[config.mk]
export PLATFORM = asap7
export DESIGN_NAME = serial_subtractor
export DESIGN_NICKNAME = d
export VERILOG_FILES = /design/src/rtl/serial_subtractor_pkg.sv /design/src/rtl/full_subtractor.sv /design/src/rtl/serial_subtractor.sv
export SDC_FILE = /design/constraint.sdc
export NUM_CORES = 1
export LEC_CHECK = 0
export BUFFER_PORTS_ARGS = -buffer_cell BUFx2_ASAP7_75t_R
export CORE_UTILIZATION = 35
export CORNER = BC
export DETAILED_ROUTE_END_ITERATION = 6
export PLACE_DENSITY_LB_ADDON = 0.08
export SLEW_MARGIN = 10
export SYNTH_ARGS = -nofsm -noshare
export SYNTH_HDL_FRONTEND = slang
export SYNTH_SLANG_ARGS = --single-unit
[constraint.sdc]
# times in ps, capacitances in fF
create_clock -name clk -period 171 [get_ports clk]
set_input_delay 8.55 -clock clk [delete_from_list [all_inputs] [get_ports clk]]
set_output_delay 8.55 -clock clk [all_outputs]
set_load 5 [all_outputs]
[src/rtl/serial_subtractor_pkg.sv]
// Shared types for the bit-serial subtractor: FSM state encoding and counter sizing.
package serial_subtractor_pkg;

  typedef enum logic [1:0] {
    IDLE = 2'd0,
    RUN  = 2'd1,
    DONE = 2'd2
  } state_t;

  localparam int WIDTH_MIN = 2;
  localparam int WIDTH_MAX = 32;

  // Bit-counter width for a given operand width (CNT_W = $clog2(WIDTH)).
  function automatic int cnt_width(input int width);
    return $clog2(width);
  endfunction

endpackage

[src/rtl/full_subtractor.sv]
// One-bit combinational full subtractor: d = a - b - bin, with borrow-out.
module full_subtractor (
  input  logic a,
  input  logic b,
  input  logic bin,
  output logic d,
  output logic bout
);

  assign d    = a ^ b ^ bin;
  assign bout = (~a & b) | (~(a ^ b) & bin);

endmodule

[src/rtl/serial_subtractor.sv]
// Bit-serial ripple-borrow subtractor, Diff = A - B - Bin over WIDTH cycles, LSB first.
// Optional signed-overflow output Ovf when SERIAL_SUBTRACTOR_OVF_EN is defined.
//
// state | meaning
// IDLE  | in_ready=1, waiting for operands; last result held on Diff/Bout/Zero
// RUN   | one bit per cycle through the shared full-subtractor cell
// DONE  | out_valid=1, result held until out_ready
module serial_subtractor
  import serial_subtractor_pkg::*;
#(
  parameter int WIDTH = 4
) (
  input  logic             clk,
  input  logic             rst_n,
  input  logic             in_valid,
  output logic             in_ready,
  input  logic [WIDTH-1:0] A,
  input  logic [WIDTH-1:0] B,
  input  logic             Bin,
  output logic             out_valid,
  input  logic             out_ready,
  output logic [WIDTH-1:0] Diff,
  output logic             Bout,
`ifdef SERIAL_SUBTRACTOR_OVF_EN
  output logic             Ovf,
`endif
  output logic             Zero
);

  localparam int CNT_W = cnt_width(WIDTH);
  localparam logic [CNT_W-1:0] CNT_LAST = CNT_W'(WIDTH - 1);

  state_t state, state_nxt;

  logic [WIDTH-1:0] a_sr, b_sr, res_sr, res_next;
  logic [CNT_W-1:0] cnt;
  logic             br, br_next, d_bit;
  logic [WIDTH-1:0] diff_q;
  logic             bout_q, zero_q;

  full_subtractor u_fs (
    .a    (a_sr[0]),
    .b    (b_sr[0]),
    .bin  (br),
    .d    (d_bit),
    .bout (br_next)
  );

  // New bit enters at the MSB so after WIDTH shifts the LSB has reached bit 0.
  assign res_next = WIDTH'({d_bit, res_sr} >> 1);

  always_ff @(posedge clk or negedge rst_n) begin
    if (!rst_n) state <= IDLE;
    else        state <= state_nxt;
  end

  always_comb begin
    state_nxt = state;
    case (state)
      IDLE:    if (in_valid)       state_nxt = RUN;
      RUN:     if (cnt == CNT_LAST) state_nxt = DONE;
      DONE:    if (out_ready)      state_nxt = IDLE;
      default:                     state_nxt = IDLE;
    endcase
  end

  always_ff @(posedge clk or negedge rst_n) begin
    if (!rst_n) begin
      a_sr   <= '0;
      b_sr   <= '0;
      res_sr <= '0;
      br     <= 1'b0;
      cnt    <= '0;
      diff_q <= '0;
      bout_q <= 1'b0;
      zero_q <= 1'b0;
    end else begin
      case (state)
        IDLE: begin
          if (in_valid) begin
            a_sr   <= A;
            b_sr   <= B;
            br     <= Bin;
            res_sr <= '0;
            cnt    <= '0;
          end
        end
        RUN: begin
          a_sr   <= a_sr >> 1;
          b_sr   <= b_sr >> 1;
          br     <= br_next;
          res_sr <= res_next;
          cnt    <= cnt + CNT_W'(1);
          if (cnt == CNT_LAST) begin
            diff_q <= res_next;
            bout_q <= br_next;
            zero_q <= (res_next == '0);
          end
        end
        default: ;
      endcase
    end
  end

`ifdef SERIAL_SUBTRACTOR_OVF_EN
  logic ovf_q;

  // Borrow into the MSB differs from borrow out of it exactly on signed overflow.
  always_ff @(posedge clk or negedge rst_n) begin
    if (!rst_n)
      ovf_q <= 1'b0;
    else if (state == RUN && cnt == CNT_LAST)
      ovf_q <= br ^ br_next;
  end

  assign Ovf = ovf_q;
`endif

  assign in_ready  = (state == IDLE);
  assign out_valid = (state == DONE);
  assign Diff      = diff_q;
  assign Bout      = bout_q;
  assign Zero      = zero_q;

endmodule

# == Word level (Yosys, flattened, before mapping) ==
# Index checks and enable logic that the tools add are counted.
# word_totals
regBits,23
in_bits,13
out_inout_bits,8
word_cells,43
# op_classes
addsub,1
eq_ne,6
n_mux,14
bitwise,7
n_reduce_logical,6
# ops
op,n
$pmux W4 S2,3
$mux W4,3
$mux W2,4
$pmux W2 S3,1
$eq A2 B2 Y1 const B,2
$logic_not A4 Y1,1
$ne A2 B2 Y1 const B,2
$pmux W2 S2,1
$reduce_and A2 Y1,2
$reduce_and A3 Y1,1
$add A2 B1 Y2 const B,1
$and A1 B1 Y1,2
$eq A2 B1 Y1 const B,1
$logic_not A2 Y1,1
$ne A2 B1 Y1 const B,1
$not A1 Y1,2
$pmux W1 S2,1
$reduce_bool A2 Y1,1
$xor A1 B1 Y1,2
$mux W1,1
$or A1 B1 Y1,1

# == Depth between registers and ports, before layout ==
# Gate-level depths: netlist of run 1.
# logic_depth
depth_word,5
mapped_depth,5
ltp_nobuf,4

# == By module ==
# A second synthesis of run 1 with hierarchy kept.
# hier_totals
hier_cells,110
hier_area_um2,16.709
# modules_own_cells
module,n_inst,cells_per_inst,area_each_um2,seq_area_each_um2
serial_subtractor,1,107,16.359,8.340
full_subtractor,1,3,0.350,0.000

# == Worst setup path after synthesis of run 1 ==
# OpenSTA, ideal clock, no wires.
# synth_timing
path_type,flip-flop to flip-flop
startpoint,register br
endpoint,register zero_q (netlist: Zero)
setup_ps,15.2
arrival_time_ps,135.8
required_ps,155.8
path_slack_ps,20.0
path_stages_with_launch,5
n_path_buf,0
synth_period_minus_slack_ps,151.0
cell_sequence,DFFASRHQNx1 -> INVx1 -> FAx1 -> OR4x1 -> OAI21x1
# synth_between
elab_chain_len,2
# synth_rtl
item,line,source
start: declaration,serial_subtractor.sv:37,"logic br, br_next, d_bit;"
start signal: assignment,serial_subtractor.sv:83,br <= Bin;
start signal: assignment,serial_subtractor.sv:91,br <= br_next;
$xor A1 B1 Y1,full_subtractor.sv:10,assign d = a ^ b ^ bin;
via d_bit,serial_subtractor.sv:37,
$logic_not A4 Y1,serial_subtractor.sv:97,zero_q <= (res_next == '0);
end signal: assignment,serial_subtractor.sv:97,
end: declaration,serial_subtractor.sv:39,"logic bout_q, zero_q;"
# The timed path passes the listed nets, and every way through them passes these cells.
# A chain may end at the register's enable or synchronous reset.

# == Worst setup path in the final report of run 1 ==
# Ends and elaborated chain as after synthesis.

==> results of run 1 <==
==> how the worst min path moves through the flow <==
stage	from	endpoint	slack [ps]	cells past startpoint
after global placement	rst_n	cnt[1]$_DFFE_PN0P_	22	1
after detailed placement	rst_n	cnt[0]$_DFFE_PN0P_	21	1
final	rst_n	cnt[1]$_DFFE_PN0P_	1	3
after global routing	rst_n	cnt[1]$_DFFE_PN0P_	2	3
after CTS	rst_n	cnt[1]$_DFFE_PN0P_	3	3
after floorplan	rst_n	Bout$_DFFE_PN0P_	-8	0
==> state kept, by name (all words and copies together) (netlist names) <==
name and cells:
cnt 2, b_sr 4, Diff 4, Bout 1
a_sr 4, Zero 1, res_sr 3, state 2
br 1
==> layer usage <==
| layer | track usage (%) | vias to the layer above |
|---|---|---|
| M7 | 0 | - |
| M6 | 0 | 0 |
| M5 | 2.13 | 0 |
| M4 | 1.45 | 18 |
| M3 | 9.95 | 61 |
| M2 | 11.4 | 628 |
| M1 | - | 445 |
==> final cells by class <==
| cell class | instances | area share, % |
|---|---|---|
| well taps | 48 | 6.66 |
| clock buffers | 4 | 1.87 |
| flip-flops and latches | 22 | 39.7 |
| tie cells | 22 | 4.58 |
| repair buffers | 39 | 13.9 |
| multi-input cells | 48 | 27.7 |
| inverters | 26 | 5.62 |
==> cell usage after synthesis <==
cell type     n
TIEHIx1       1
BUFx6f        2
AND3x1        8
AO221x2       1
NOR2x1        1
AO21x2        1
DFFASRHQNx1  22
AND2x4        1
INVx1        24
INVx3         1
AOI221x1      6
BUFx2         3
OR4x1         2
AOI21x1       5
AO32x1        6
OAI21x1       1
AO31x2        1
AO21x1        3
AND2x2        4
FAx1          1
INVx2         1
AND4x1        6
AO221x1       1
==> per-stage QoR <==
step                std cells  instance area [µm²]
global route              209                 21.0
finish                    209                 21.0
detailed placement        189                 19.4
CTS                       207                 20.8
global placement          189                 19.4
floorplan                 123                 16.8
==> kinds of logic (layout without fill, tap and decap cells) <==
logic type	after synthesis	count (layout)	share of synthesized area, %
fa+ha+maj	1	1	1.28
compound gates	25	25	22.2
flops	22	22	52.4
simple gates	22	22	13.2
buf+inv	31	69	10.6
other cells	1	22	0.275
==> power breakdown <==
| group | switching, mW | internal [mW] | leakage, nW |
|---|---|---|---|
| Combinational | 0.306 | 0.239 | 5.65 |
| Clock | 0.0601 | 0.0503 | 0.283 |
| Sequential | 0.0685 | 0.325 | 2.53 |
| Total | 0.434 | 0.614 | 8.46 |
==> worst register-to-register path, stage by stage, from the launching register on <==
cell,delay [ps]
DFFASRHQNx1,47
INVx1,13
FAx1,38
BUFx3,18
OR4x1,28
OAI21x1,10
==> placed cells by master, fill, tap and decap left out, drive strengths merged <==
| cell type | instances |
|---|---|
| AND2 | 5 |
| BUF | 43 |
| AND4 | 6 |
| AND3 | 8 |
| INV | 26 |
| OR4 | 2 |
| OAI21 | 1 |
| AO21 | 4 |
| AOI21 | 5 |
| NOR2 | 1 |
| FA | 1 |
| AO32 | 6 |
| DFFASRHQN | 22 |
| AO31 | 1 |
| AO221 | 2 |
| AOI221 | 6 |
| TIEHI | 22 |
==> repair_timing <==
| action | 4_1_cts | 5_1_grt |
|---|---|---|
| endpoints found under the setup margin | 0 | 1 |
| hold buffers | 14 | 0 |
| endpoints found under the hold margin | 31 | 0 |
| setup buffers | 0 | 2 |
==> results.tsv, run 1 <==
metric	value	unit
setup TNS	0	ps
CTS tree	built	
routability congestion estimate	0.474	
Worst-Margin Slew	70.7	ps
Slew HR	77.9	%
Max IR drop VDD	6960	µV
vias in the first global route	1138	
final worst slack	4.28	ps
Fillers	234	
hold crit path type	input port to asynchronous set/reset pin	
post-synth top area share	52.4	%
Root Buffer	BUFx2	
reg2reg end	Zero$_DFFE_PN0P_	
I/O pin cnt	21	
WL M4	21	µm
Layout Nets	176	
Util after Layout	48.5	%
area grow syn2layout	32.2	%
Post-CTS Resized	0	
Reg clk slew, reported paths	28	ps
Core ar.	43.4	µm²
buffers plus inverters on the worst setup path	2	
critical-path cell list	INVx1 > FAx1 > BUFx3 > OR4x1 > OAI21x1	
total grt overflow	0	
hold_ws	1.12	ps
worst skew pair latency	35	ps
FF-to-FF Start	br$_DFFE_PN0P_	
Final Power	1.05	mW
layout cell share with drive strength beyond 1	32.9	%
Total Wirelength	298	µm
M2 Wirelength	115	µm
DPL Wire Length	212	µm
outcome	finished, final reports clean	
Ys Warns	1	
FP Rows	24	
Max Fclk	6000	MHz
Clock Sinks	22	
synth top area cells	DFFASRHQNx1, AOI221x1, INVx1, AND3x1, AO32x1	
mapped cell area	15.9	µm²
largest net degree at the start of global routing	23	
post-layout min period	167	ps
WP data required	193	ps
DRT iter0 DRCs	7	
drt via density	5.51	
period utilization	97.5	%
Critical path origin	br$_DFFE_PN0P_	
Max Slew Vio Count	0	
Ant. Diodes	0	
IO Port Bufs	20	
GRT Overall Usage	5.09	%
#FFs+latches synth	22	
capture point of the critical path	Zero$_DFFE_PN0P_	
reg2reg setup slack	4	ps
Mapped Cells	102	
DIE AREA	76.4	µm²
Die Ht	8.74	µm
Longest Clk Path Bufs	2	
P_leak	8.46	nW
largest area contributor in the netlist	DFFASRHQNx1	
WP depth	5	
Max H-tree Level	1	
combined area of the multi-input logic cells	5.83	µm²
vias after detailed routing	1152	
drt wl/cell	1.43	µm
drt first pass iters	2	
max cap viols	0	
CTS buffer count	3	
FF+latch area	8.34	µm²
final antenna-violating net count	0	
sequential area share after synthesis	52.4	%
CP peak stage delay	47	ps
crit-path max FO	3	
Final Hold Fails	0	
Worst setup SP type	flop	
Setup WS pre-CTS	10.1	ps
Detail Route M3 WL	143	µm
Critical Path End Type	flop	
Worst Skew	2.93	ps
global-route wire length before repair	513	µm
Die Wd	8.74	µm
Synth cell types	23	
setup violators final	0	
Pwr Density	49900	nW/µm²
DRC	0	
Crit Path Class	flop to flop	
average size of a mapped cell	0.156	µm²
highest metal used	M5	
slowest cell on the critical path	DFFASRHQNx1	
R2R depth	5	
Starting Density	36.7	%
family with the most delay on the worst path	flip-flops	
Critical Path AT	189	ps
(Power assumes the default switching activity.)
==> inputs of run 2 (changes only) <==
--- a/config.mk
+++ b/config.mk
@@ -6,6 +6,7 @@
 export NUM_CORES = 1
 export LEC_CHECK = 0
 export BUFFER_PORTS_ARGS = -buffer_cell BUFx2_ASAP7_75t_R
+export CORE_ASPECT_RATIO = 1.25
 export CORE_UTILIZATION = 35
 export CORNER = BC
 export DETAILED_ROUTE_END_ITERATION = 6
==> results.tsv, run 2 (synthesis results as in run 1) <==
metric	value	unit
Root Buffer	BUFx2	
CTS buffer count	3	
CTS tree	built	
hold_buf cts	13	
total grt overflow	0	
NetSw	0.425	mW
Die Wd	8.03	µm
Final Hold Fails	0	
slowest cell on the critical path	DFFASRHQNx1	
setup TNS	0	ps
sequential power share	40.4	%
Reg clk slew, reported paths	26	ps
drt via density	5.51	
filler-free cell count of the finished design	210	
Layout Nets	172	
outcome	finished, final reports clean	
critical-path cell list	BUFx3 > AND2x4 > BUFx2	
I/O pin cnt	21	
Critical Path End Type	primary output	
dpl cells	194	
FF-to-FF Start	br$_DFFE_PN0P_	
global-route wire length before repair	514	µm
DRC	0	
Comb pwr share	51.5	%
Clk pwr share	8.1	%
reg2reg end	Zero$_DFFE_PN0P_	
P_leak	8.07	nW
DIE AREA	76.6	µm²
hold crit path type	input port to asynchronous set/reset pin	
family with the most delay on the worst path	flip-flops	
largest net degree at the start of global routing	23	
Max Slew Vio Count	0	
Max IR drop VDD	6340	µV
buffers plus inverters on the worst setup path	2	
R2R depth	4	
drt wl/cell	1.45	µm
worst skew pair latency	34	ps
Total Wirelength	304	µm
max cap viols	0	
IO Port Bufs	20	
Worst setup SP type	flop	
Worst-Margin Slew	76.6	ps
Die Ht	9.54	µm
FF+latch area	8.34	µm²
Core ar.	43.7	µm²
Critical Path AT	156	ps
Ant. Diodes	0	
Pwr Density	47700	nW/µm²
Starting Density	36.4	%
combined area of the multi-input logic cells	5.83	µm²
DPL Wire Length	216	µm
M2 Wirelength	116	µm
drt first pass iters	2	
Final Power	0.986	mW
Post-CTS Resized	0	
Internal	0.561	mW
layout cell share with drive strength beyond 1	30.8	%
vias in the first global route	1135	
setup violators final	0	
period utilization	96.2	%
Clock Sinks	22	
commonest cells after routing, fill and taps aside	BUFx2, INVx1, DFFASRHQNx1, TIEHIx1, AND3x1	
FP Rows	27	
Slew HR	76.1	%
GRT Overall Usage	5.31	%
sw frac	43.1	%
Worst Skew	2.56	ps
Max H-tree Level	1	
commonest non-fill, non-tap cell in the layout	BUFx2	
area grow syn2layout	30.1	%
Fillers	238	
DRT iter0 DRCs	42	
Detail Route M3 WL	157	µm
Setup Buffers After CTS	0	
routability congestion estimate	0.482	
WP data required	162	ps
crit-path max FO	13	
Longest Clk Path Bufs	2	
final antenna-violating net count	0	
RSZ-0062 raised after global routing	no	
WL M4	19	µm
reg2reg setup slack	8	ps
Max Fclk	6080	MHz
vias after detailed routing	1157	
hold_ws	1.16	ps
post-layout min period	164	ps
CP peak stage delay	49	ps
Crit Path Class	flop to primary output	
-- run 2: changes by cell type in the layout (fill, tap and decap cells not counted) --
| cell | delta |
|---|---|
| BUFx8 | -1 |
| BUFx3 | -3 |
| BUFx2 | -1 |
-- run 2: worst max path at each step --
stage                                     from               end  cells past startpoint
after global routing      state[1]$_DFFE_PN0P_          in_ready                      3
final                     state[1]$_DFFE_PN0P_          in_ready                      3
after CTS                 state[1]$_DFFE_PN0P_          in_ready                      3
after floorplan                 br$_DFFE_PN0P_  Zero$_DFFE_PN0P_                      4
after global placement          br$_DFFE_PN0P_  Zero$_DFFE_PN0P_                      4
after detailed placement        br$_DFFE_PN0P_  Zero$_DFFE_PN0P_                      4
-- run 2: per-stage QoR --
stage | utilization (%) | setup slack, ps | instance area (µm²)
2_1_floorplan | - | 20.0 | 16.8
3_3_place_gp | 44.7 | 13.3 | 19.5
3_5_place_dp | 44.7 | 11.1 | 19.5
4_1_cts | 47.3 | 6.36 | 20.7
5_1_grt | 47.3 | 0.752 | 20.7
6_report | 47.3 | 6.52 | 20.7
-- run 2: cell type report --
class,count,share of cell area (%)
sequential,22,40.3
multi-input combinational,48,28.2
timing repair buffer,35,12.5
tap,54,7.61
inverter,26,5.71
tie,22,4.65
clock buffer,3,1.06
-- run 2: routing by layer --
metal  up-vias  GRT usage [%]  part of all wire (%)
M1         436              -                     -
M5           0           2.01                   3.3
M6           0              0                     0
M2         656           10.9                    38
M4          13           1.59                   6.3
M7           -              0                     0
M3          52           11.3                    52
-- run 2: tightest hold or removal path: cells and delay by family --
| kind | cells | cell delay, ps |
|---|---|---|
| buffers and inverters | 3 | 55 |
-- run 2: power groups by stage --
stage                     logic (mW)  registers, mW  clock network, mW
after global routing           0.535          0.406             0.0869
after CTS                      0.508          0.400             0.0840
after global placement         0.493          0.404                  0
after floorplan                0.424          0.399                  0
after detailed placement       0.498          0.407                  0
final                          0.508          0.399             0.0802
==> inputs of run 3 (changes only) <==
--- a/config.mk
+++ b/config.mk
@@ -10,8 +10,9 @@
 export CORE_UTILIZATION = 35
 export CORNER = BC
 export DETAILED_ROUTE_END_ITERATION = 6
-export PLACE_DENSITY_LB_ADDON = 0.08
 export SLEW_MARGIN = 10
 export SYNTH_ARGS = -nofsm -noshare
 export SYNTH_HDL_FRONTEND = slang
+export SYNTH_HIERARCHICAL = 1
+export SYNTH_MINIMUM_KEEP_SIZE = 0
 export SYNTH_SLANG_ARGS = --single-unit
==> results.tsv, run 3 <==
metric	value	unit
Post-CTS Resized	0	
Clock Sinks	22	
Detail Route M3 WL	163	µm
Total Wirelength	310	µm
Die Ht	9.72	µm
predominant post-synthesis flop cell	DFFASRHQNx1	
layout cell share with drive strength beyond 1	34.1	%
post-layout min period	169	ps
M2 Wirelength	109	µm
Max Slew Vio Count	0	
Setup WS pre-CTS	6.37	ps
commonest cells after routing, fill and taps aside	BUFx2, INVx1, DFFASRHQNx1, TIEHIx1, AND3x1	
Die Wd	8.18	µm
outcome	finished, final reports clean	
Layout Nets	183	
Post-DP Area	20.3	µm²
CTS tree	built	
max cap viols	0	
vias after detailed routing	1185	
WP data required	192	ps
IO Port Bufs	20	
mapped cell area	16.7	µm²
DIE AREA	79.5	µm²
Core ar.	46.1	µm²
Longest Clk Path Bufs	2	
global-route wire length before repair	505	µm
Worst Skew	2.59	ps
Pwr Density	50900	nW/µm²
Crit Path Class	flop to flop	
Max H-tree Level	1	
synth top area cells	DFFASRHQNx1, AOI221x1, INVx1, AND3x1, BUFx6f	
most frequent cell after synthesis	INVx1	
commonest non-fill, non-tap cell in the layout	BUFx2	
total grt overflow	0	
DPL Wire Length	237	µm
Ant. Diodes	0	
Critical Path AT	190	ps
period utilization	98.8	%
RSZ-0062 raised after global routing	yes	
GRT Overall Usage	5.07	%
I/O pin cnt	21	
Slew HR	76.9	%
crit-path max FO	3	
average size of a mapped cell	0.152	µm²
Worst setup SP type	flop	
post-synth top area share	49.9	%
P_leak	8.94	nW
final worst slack	2.11	ps
area grow syn2layout	30.3	%
largest area contributor in the netlist	DFFASRHQNx1	
CTS buffer count	3	
most instantiated cells after synthesis	INVx1, DFFASRHQNx1, AND3x1, AOI221x1, AND4x1	
drt first pass iters	2	
WL M4	18	µm
hold crit path type	input port to asynchronous set/reset pin	
final antenna-violating net count	0	
setup TNS	0	ps
largest net degree at the start of global routing	23	
DRT iter0 DRCs	29	
drt wl/cell	1.39	µm
Max IR drop VDD	7180	µV
DRC	0	
post-synthesis async set-or-reset flop share	100	%
Root Buffer	BUFx2	
post-route cell area	21.8	µm²
#FFs+latches synth	22	
Synth cell types	24	
Ys Warns	33	
worst skew pair latency	35	ps
Final Hold Fails	0	
drt via density	5.31	
Critical Path End Type	flop	
Mapped Cells	110	
Reg clk slew, reported paths	26	ps
vias in the first global route	1128	
setup violators final	0	
FP Rows	28	
routability congestion estimate	0.500	
Starting Density	36.2	%
sequential area share after synthesis	49.9	%
Util after Layout	47.2	%
Worst-Margin Slew	73.9	ps
Max Fclk	5920	MHz
## run 3: cell count changes after synthesis, sizes merged, moves of 2 or more
cell | before | now
AND3 | 8 | 10
OAI21 | 1 | 3
AO32 | 6 | 4
NOR2 | 1 | 3
INV | 26 | 29
OA21 | 0 | 3
## run 3: cell families (layout without fill, tap and decap cells)
family          after synthesis  after routing  share of synthesized area (%)
buf+inv                      35             71                           12.7
fa+ha+maj                     1              1                           1.22
other cells                   1             22                          0.262
simple gates                 24             24                           13.5
flops                        22             22                           49.9
compound gates               27             27                           22.3
## run 3: path summary, 6_finish.rpt
kind / startpoint / endpoint / slack, ps / depth (start not counted)
max in group asynchronous: rst_n / a_sr[3]$_DFFE_PN0P_ / 151 / 3
min in group clk: A[1] / a_sr[1]$_DFFE_PN0P_ / 8 / 4
max reg2reg: a_sr[0]$_DFFE_PN0P_ / Zero$_DFFE_PN0P_ / 2 / 6
min reg2reg: Diff[2]$_DFFE_PN0P_ / Diff[2]$_DFFE_PN0P_ / 40 / 1
max: a_sr[0]$_DFFE_PN0P_ / Zero$_DFFE_PN0P_ / 2 / 6
min: rst_n / b_sr[1]$_DFFE_PN0P_ / 0.6 / 3
## run 3: per-layer routing
| metal | share of wire, % | global-route usage (%) | up-vias |
|---|---|---|---|
| M1 | - | - | 460 |
| M2 | 35 | 9.98 | 656 |
| M3 | 53 | 10.4 | 50 |
| M4 | 5.8 | 1.46 | 19 |
| M5 | 5.8 | 2.96 | 0 |
| M6 | 0 | 0 | 0 |
| M7 | 0 | 0 | - |
## run 3: layout make-up
class                      count  area (µm²)
tie                           22       0.962
fill                         248        24.4
clock buffer                   3       0.219
inverter                      29        1.40
multi-input combinational     52        6.20
timing repair buffer          39        3.02
sequential                    22        8.34
tap                           56        1.63
## run 3: repair_timing
action                     CTS  global route
setup endpoints to repair    0             3
setup buffers                0             4
hold endpoints to repair    30             0
hold buffers                11             0
## run 3: report_power, final
group	internal, mW	switching (mW)	total (mW)	leakage, nW
clock	0.0241	0.0557	0.0798	0.130
combinational	0.280	0.350	0.630	6.28
sequential	0.326	0.0729	0.399	2.52
total	0.631	0.478	1.11	8.94
## run 3: worst max-delay path, stage by stage (launching register included)
cell and delay, ps:
DFFASRHQNx1 47, INVx1 13, INVx3 7, FAx1 37, BUFx3 18, OR4x1 24, OAI21x1 9
## run 3: stage by stage
stage          power (mW)  hold WS, ps  instances
6_report             1.11        0.583        223
5_1_grt              1.15         2.95        223
4_1_cts              1.07         2.66        219
3_5_place_dp        0.990         20.6        205
3_3_place_gp        0.977         20.6        205
2_1_floorplan       0.907        -8.35        131
